$ cat config.mk
export PLATFORM = ihp-sg13g2
export DESIGN_NAME = store_serializer
export DESIGN_NICKNAME = d
export VERILOG_FILES = /design/src/rtl/store_serializer.sv
export SDC_FILE = /design/constraint.sdc
export NUM_CORES = 1
export LEC_CHECK = 0
export BUFFER_PORTS_ARGS = -buffer_cell sg13g2_buf_4
export CORE_ASPECT_RATIO = 1.5
export CORE_MARGIN = 17
export CORE_UTILIZATION = 36
export DETAILED_ROUTE_END_ITERATION = 10
export GPL_ROUTABILITY_DRIVEN = 0
export PLACE_DENSITY = 0.59
export SLEW_MARGIN = 25
export SYNTH_ARGS = -nofsm -noshare
export SYNTH_HDL_FRONTEND = slang
export SYNTH_SLANG_ARGS = --single-unit
$ cat constraint.sdc
create_clock -name clk -period 1.4 [get_ports clk]
set_clock_uncertainty 0.2 [all_clocks]
set_input_delay 0.07 -clock clk [delete_from_list [all_inputs] [get_ports clk]]
set_output_delay 0.07 -clock clk [all_outputs]
set_load 0.03 [all_outputs]
$ cat src/rtl/store_serializer.sv
// Purpose : serialise a 1/2/4/8-byte store into single-byte writes to an 8-bit data memory.
// Latency : accept at edge N, bytes in cycles N+1..N+n, done in N+n+1, ready again in N+n+2.
// Backpressure: req_ready only in IDLE; mem_stall freezes the current byte and adds one cycle each.
module store_serializer #(
    parameter int ADDR_W = 64
) (
    input  logic              clk,
    input  logic              reset,
    input  logic              req_valid,
    output logic              req_ready,
    input  logic [ADDR_W-1:0] req_addr,
    input  logic [63:0]       req_data,
    input  logic [1:0]        req_size,
    output logic              mem_we,
    output logic [ADDR_W-1:0] mem_addr,
    output logic [7:0]        mem_wdata,
    input  logic              mem_stall,
    output logic              done,
    output logic              err
);

    localparam logic [1:0] S_IDLE  = 2'd0;
    localparam logic [1:0] S_WRITE = 2'd1;
    localparam logic [1:0] S_DONE  = 2'd2;

    // Registered request; only loaded on an accepting edge so inputs are
    // free to change while a store is in flight.
    logic [1:0]        r_state;
    logic [ADDR_W-1:0] r_addr;
    logic [63:0]       r_data;
    logic [1:0]        r_size;
    logic [2:0]        r_idx;
    logic              r_err;

    logic              w_accept;
    logic              w_misaligned;
    logic              w_last_byte;
    logic              w_byte_done;
    logic [2:0]        w_last_idx;

    // A store of 2^size bytes must sit on a 2^size-byte boundary.
    function automatic logic is_misaligned(input logic [2:0] a_lo, input logic [1:0] sz);
        logic r;
        case (sz)
            2'b00:   r = 1'b0;
            2'b01:   r = a_lo[0];
            2'b10:   r = |a_lo[1:0];
            default: r = |a_lo;
        endcase
        return r;
    endfunction

    // Index of the final byte for a given size (n-1).
    function automatic logic [2:0] last_index(input logic [1:0] sz);
        logic [2:0] r;
        case (sz)
            2'b00:   r = 3'd0;
            2'b01:   r = 3'd1;
            2'b10:   r = 3'd3;
            default: r = 3'd7;
        endcase
        return r;
    endfunction

    // Handshake, alignment and byte-progress decode.
    always_comb begin
        w_accept     = req_valid && (r_state == S_IDLE);
        w_misaligned = is_misaligned(req_addr[2:0], req_size);
        w_last_idx   = last_index(r_size);
        w_last_byte  = (r_idx == w_last_idx);
        w_byte_done  = (r_state == S_WRITE) && !mem_stall;
    end

    // Control FSM and request capture; reset wins over any pending request.
    always_ff @(posedge clk) begin
        if (reset) begin
            r_state <= S_IDLE;
            r_addr  <= '0;
            r_data  <= '0;
            r_size  <= 2'b00;
            r_idx   <= 3'd0;
            r_err   <= 1'b0;
        end else begin
            case (r_state)
                S_IDLE: begin
                    if (w_accept) begin
                        r_addr  <= req_addr;
                        r_data  <= req_data;
                        r_size  <= req_size;
                        r_idx   <= 3'd0;
                        r_err   <= w_misaligned;
                        r_state <= w_misaligned ? S_DONE : S_WRITE;
                    end
                end
                S_WRITE: begin
                    if (w_byte_done) begin
                        if (w_last_byte) begin
                            r_state <= S_DONE;
                        end else begin
                            r_idx <= r_idx + 3'd1;
                        end
                    end
                end
                S_DONE: begin
                    r_state <= S_IDLE;
                end
                default: begin
                    r_state <= S_IDLE;
                end
            endcase
        end
    end

    // Outputs decode from state only; address wraps naturally at ADDR_W bits,
    // and only bytes 0..n-1 are ever selected so upper data bytes never appear.
    always_comb begin
        req_ready = (r_state == S_IDLE);
        mem_we    = (r_state == S_WRITE);
        done      = (r_state == S_DONE);
        err       = (r_state == S_DONE) && r_err;
        mem_addr  = '0;
        mem_wdata = 8'h00;
        if (r_state == S_WRITE) begin
            mem_addr  = r_addr + ADDR_W'(r_idx);
            mem_wdata = r_data[{r_idx, 3'b000} +: 8];
        end
    end

endmodule

==> results of run 1 <==
path summary, 6_finish.rpt:
check / end / slack, ps / depth (start not counted)
max: mem_addr[62] / -630 / 8
min: r_data[12] / 50 / 4
max reg2reg: r_err / 70 / 8
min reg2reg: r_data[49] / 90 / 2
critical path: stages (launching register included):
cell,delay (ps)
dfrbpq_1,180
nand3_1,170
nor4_2,210
buf_4,180
buf_1,80
nand3_1,90
nor4_2,170
mux2_2,220
buf_8,90
cell type report:
type / instances / area share (%)
repair buffers: 630 / 34.22
tie cells: 136 / 3.695
inverters: 18 / 0.4143
clock inverters: 8 / 0.1630
multi-input cells: 784 / 30.84
flip-flops and latches: 136 / 25.00
clock buffers: 50 / 5.658
metal layers:
metal	track usage, %	part of all wire, %	routed length (um)
Metal2	26.69	58	24340
Metal5	0	0	0
Metal3	13.65	39	16400
Metal4	0.4391	2.9	1230
power groups by stage:
stage | sequential, mW | combinational, mW | clock [mW]
finish | 5.79 | 2.17 | 4.86
CTS | 5.79 | 2.10 | 4.92
global placement | 5.83 | 1.68 | 0
floorplan | 5.82 | 0.854 | 0
global route | 5.81 | 2.38 | 5.14
detailed placement | 5.83 | 1.69 | 0
logic make-up (layout without fill, tap and decap cells):
kind of cell / count (synthesis) / in the layout
xor gates and xnor gates: 20 / 20
and+or+nand+nor: 536 / 536
muxes: 55 / 55
other: 1 / 136
DFF: 136 / 136
AOI/OAI and AO/OA: 173 / 173
buffers and inverters: 122 / 706
synth_stat cells, types with 16 or more instances:
library cell / instances / area, um2
a21oi_1: 148 / 1343
nor3_1: 25 / 226.8
nand3_1: 24 / 217.7
buf_1: 86 / 624.2
o21ai_1: 16 / 145.2
mux2_1: 39 / 707.6
inv_1: 18 / 97.98
nand2_1: 291 / 2112
mux4_1: 16 / 609.6
and2_1: 40 / 362.9
nand4_1: 18 / 196.0
buf_2: 16 / 145.2
dfrbpq_1: 136 / 6662
nor2_1: 73 / 529.8
nor4_1: 24 / 261.3
flip-flops by register name, indices dropped and copies added, names as in the netlist:
name     count
r_addr      64
r_data      64
r_idx        3
r_size       2
r_state      2
r_err        1
repair_timing:
action | in CTS | in global routing
gates resized for setup | 160 | 100
pin swaps | 57 | 67
endpoints found under the hold margin | 136 | 0
cloned | 0 | 0
setup endpoints to repair | 80 | 88
setup buffers | 44 | 27
hold buffers | 133 | 0
cell usage in the layout (no fill, tap or decap), types with 3 or more instances in the layout:
cell type	netlist	routed
a21oi_2	0	16
buf_2	16	34
and2_1	40	38
nand2_1	291	283
nor2_1	73	59
mux2_2	0	31
buf_8	0	129
a21oi_1	148	132
buf_16	0	27
tiehi	1	136
xnor2_1	12	12
and3_1	4	3
nand2_2	0	8
and4_1	4	4
nor4_2	2	26
nor2b_2	0	3
inv_1	18	25
xor2_1	8	8
nor2b_1	6	3
nand3_1	24	24
a221oi_1	4	4
buf_1	86	176
nand2b_1	12	12
a22oi_1	3	3
nand4_1	18	18
o21ai_1	16	16
dfrbpq_1	136	127
nor2_2	1	15
nor3_2	0	21
buf_4	2	181
dlygate4sd3_1	0	133
dfrbpq_2	0	9
or3_1	8	8
mux4_1	16	16
nor3_1	25	4
mux2_1	39	8
stage by stage:
stage / utilization [%] / instance area [um2] / hold slack [ps]
after global routing: 65.08 / 26710 / 3.256
after global placement: 50.79 / 20840 / 41.27
after detailed placement: 50.80 / 20850 / 42.03
after floorplan: - / 16430 / -24.24
after CTS: 63.53 / 26070 / 13.19
final: 65.08 / 26710 / 45.21
==> metrics, run 1 <==
port bufs between 200 and 250; worst setup margin -631.6 ps; clock power share between 30% and 40%; clock transition at the registers of the reported paths ~20 ps; R2R Path Start r_idx[1]; number of remaining DRC errors 0; XOR/XNOR Fraction of Synth Area 1.916%; required time worst endpoint about 1100 ps; global-route wire length before repair 64990 um; mapped cell area 15150 um2; Pins Over Slew Limit 0; P&R area growth vs syn 76.29%; Highest Clock Rate 492.2 MHz; compound-cell area share of the yosys netlist around a tenth; I/O pin total 210; switching share of total power slightly above 20%; Total Routing Usage GR 9.875%; CTS HTree Levels 5; clock buffer depth 3; sequential cell area 6679 um2; routed wire length approximately 42000 um; Combinational Power Share between 15 and 20%; initial antenna violation count 0; internal power between 10 and 15 mW; Setup CP Type reg2out; Core ar. between 40000 and 50000 um2; row cnt 65; worst skew pair latency 370 ps; ys flop type dfrbpq_1; Yosys Warn Count 1; crit path DAT about 1800 ps; largest net degree at the start of global routing 17; Mapped Cells roughly 1000; share of cells above drive strength 1 roughly 29%; register bit total from synthesis 136; worst setup path start r_addr[36]; Post-Layout Cell Count approximately 1800; Worst Max-Slew Pin Slew approximately 180 ps; max-cap viol count 0; total power approximately 13 mW; Final min period between 2000 and 2500 ps; CTS tree built; Worst setup SP type flop; GR Overflow Total 0; worst hold path type in2reg; final setup TNS -33500 ps; number of CTS-inserted buffers 49; synthesized-area fraction occupied by and/or/nand/nor cells around 29%; worst vdd ir slightly above 6 mV; first-iteration detailed-routing DRC count roughly 480; Leak 1164 nW; RSZ-0062 raised after global routing true; crit path max fanout 6; DR WL/cell roughly 24 um; Tap Count 0; Cell Pwr Density about 480 nW/um2; DR vias/cell between 5 and 6; # setup viols final 73; min-delay src req_data[12]; Die X roughly 200 um; Fillers 1995; Die Ht between 200 and 300 um; status finished, violations left; final hold violations 0; Initial Utilization 36.92%; antenna diode count 0; part of the cycle the worst path needs 145.1%; footprint of the multi-input gates 8239 um2; Seq/Total Area, Yosys ~44%; clk root buf buf_8; total number of vias slightly above 9000; HPWL after DPL approximately 33000 um; max-fanout violation count 1; syn_area_per_cell around 15 um2; Critical Path Sink Type primary output; part of the power in registers ~45%; final net count approximately 1900; failing checks max-fanout violations, negative setup slack; Setup WS pre-CTS -415.5 ps; main combinational cell family by area after synthesis simple AND/OR/NAND/NOR gates; DP Cell Count 1529; post-route ant nets 0; mux cell area share after synthesis 8.694%; number of global-route vias before repair between 9000 and 10000; TritonRoute pass-1 iters 5; Synth cell types 31; relative slew slack around 93%; P_sw 2.579 mW; Die ar. 57480 um2; clk sinks between 100 and 150
No activity file was read; power rests on OpenSTA's default activity.
==> run 2: changes to the inputs <==
Settings changed: RECOVER_POWER from default to 50.
==> run 2 against run 1 <==
Net effect: flip-flop and latch count stayed put; wire length is 0.13% higher; critical path depth stayed put; register-to-register slack worse by 90 ps; first-iteration DRC count is 1.9% lower; largest power group unchanged; core utilization is 0.13 points lower; non-clock buffer count stayed put; highest routed layer is now Metal5; the run still ends with max-fanout violations, negative setup slack unresolved; critical path type unchanged; count of clock-buffer cells in the layout stayed put.
==> metrics, run 2 (synthesis gave the netlist of run 1 again) <==
status finished, violations left; failing checks max-fanout violations, negative setup slack; total number of vias 9184 (+0.076%); DR WL/cell 23.85 um (+0.13%); Tap Count 0 (unchanged); worst hold path type in2reg; max-fanout violation count 1 (unchanged); share of cells above drive strength 1 28.38% (-0.28 points); clk root buf buf_8; Final min period 2032 ps (+0.2340 ps); Largest regs r_addr: 64 flops, r_data: 64 flops, r_idx: 3 flops; Cell Pwr Density 479.9 nW/um2 (about the same); Setup CP Type reg2out; crit path max fanout 6 (unchanged); worst skew pair latency 370 ps (about the same); TritonRoute pass-1 iters 5 (unchanged); Setup WS pre-CTS -415.5 ps (unchanged); CTS tree built; Die Ht 285.3 um (unchanged); final hold violations 0 (unchanged); clock buffer depth 3 (unchanged); Fin Hold WS 45.20 ps (-0.008400 ps); final setup TNS -33650 ps (-141.5 ps); first-iteration detailed-routing DRC count 470 (-1.9%); RSZ-0062 raised after global routing true; Die ar. 57480 um2 (unchanged); post-route ant nets 0 (unchanged); port bufs 209 (unchanged); most frequent cells in the layout 284 x nand2_1, 179 x buf_4, 178 x buf_1; DR vias/cell 5.212 (about the same); global-route wire length before repair 64990 um (unchanged); footprint of the multi-input gates 8230 um2 (-0.11%); I/O pin total 210 (unchanged); final net count 1889 (unchanged); GR Overflow Total 0 (unchanged); DP Cell Count 1529 (unchanged); P&R area growth vs syn 75.94%; relative slew slack 92.73% (about the same); number of remaining DRC errors 0 (unchanged); required time worst endpoint 1130 ps (about the same); commonest non-fill, non-tap cell in the layout nand2_1; number of global-route vias before repair 9633 (unchanged); Pins Over Slew Limit 0 (unchanged); Leak 1165 nW (about the same); max-cap viol count 0 (unchanged); part of the cycle the worst path needs 145.1% (about the same); worst setup margin -631.8 ps (-0.2340 ps); sequential cell area 6679 um2 (unchanged); Post-Layout Cell Count 1762 (unchanged); Critical Path Sink Type primary output; number of CTS-inserted buffers 49 (unchanged); Core ar. 41040 um2 (unchanged); clock transition at the registers of the reported paths 20 ps (about the same); Fillers 2004 (+0.45%); row cnt 65 (unchanged); Worst Max-Slew Pin Slew 182.2 ps (-0.007629 ps); Total Routing Usage GR 9.875% (unchanged); total power 12.79 mW (-0.22%); Worst setup SP type flop; routed wire length 42020 um (+0.13%); Die X 201.5 um (unchanged); crit path DAT 1760 ps (about the same); # setup viols final 82 (+12%); clk sinks 136 (unchanged); HPWL after DPL 32670 um (unchanged); largest net degree at the start of global routing 17 (unchanged); Highest Clock Rate 492.2 MHz (about the same); Initial Utilization 36.92% (unchanged); antenna diode count 0 (unchanged); worst vdd ir 6.035 mV (-0.29%); initial antenna violation count 0 (unchanged); CTS HTree Levels 5 (unchanged)
## run 2: repair_timing
item                                    in CTS  in global routing
hold buffers                               133                  0
gates resized for setup                    160                100
setup buffers                               44                 27
gates cloned                                 0                  0
pin swaps                                   57                 67
hold endpoints to repair                   136                  0
endpoints found under the setup margin      80                 88
## run 2: critical path: stages, from the launching register on
cell and delay (ps):
dfrbpq_1 180, nand3_1 170, nor4_2 210, buf_4 180
buf_1 80, nand3_1 90, nor4_2 170, mux2_2 220
buf_8 90
## run 2: worst paths after layout
path                startpoint            to  slack (ps)  cells past startpoint
hold / removal    req_data[12]    r_data[12]          50                      4
setup reg to reg    r_state[1]    r_addr[15]         -20                      8
hold reg to reg     r_data[49]    r_data[49]          90                      2
setup / recovery    r_addr[36]  mem_addr[62]        -630                      8
## run 2: final cells by class
cell class              count  share of cell area, %
clock inverters             8                 0.1633
multi-input cells         784                  30.87
flip-flops and latches    136                  25.05
tie cells                 136                  3.702
repair buffers            630                  34.13
clock buffers              50                  5.669
inverters                  18                 0.4152
## run 2: layer usage
layer / vias to the layer above / routed length (um) / global-route usage [%]
Metal3: 160 / 16400 / 13.65
Metal4: 2 / 1395 / 0.4391
Metal2: 4099 / 24220 / 26.69
Metal1: 4923 / - / -
Metal5: - / 2 / 0
## run 2: power breakdown
group / switching (mW) / internal, mW / total [mW]
registers: 0.108 / 5.69 / 5.79
logic: 1.02 / 1.13 / 2.14
clock network: 1.45 / 3.41 / 4.86
total: 2.57 / 10.2 / 12.8
## run 2: stage by stage
stage          util, %  instance area [um2]
2_1_floorplan        -                16430
3_3_place_gp     50.79                20840
3_5_place_dp     50.80                20850
4_1_cts          63.53                26070
5_1_grt          64.96                26660
6_report         64.96                26660
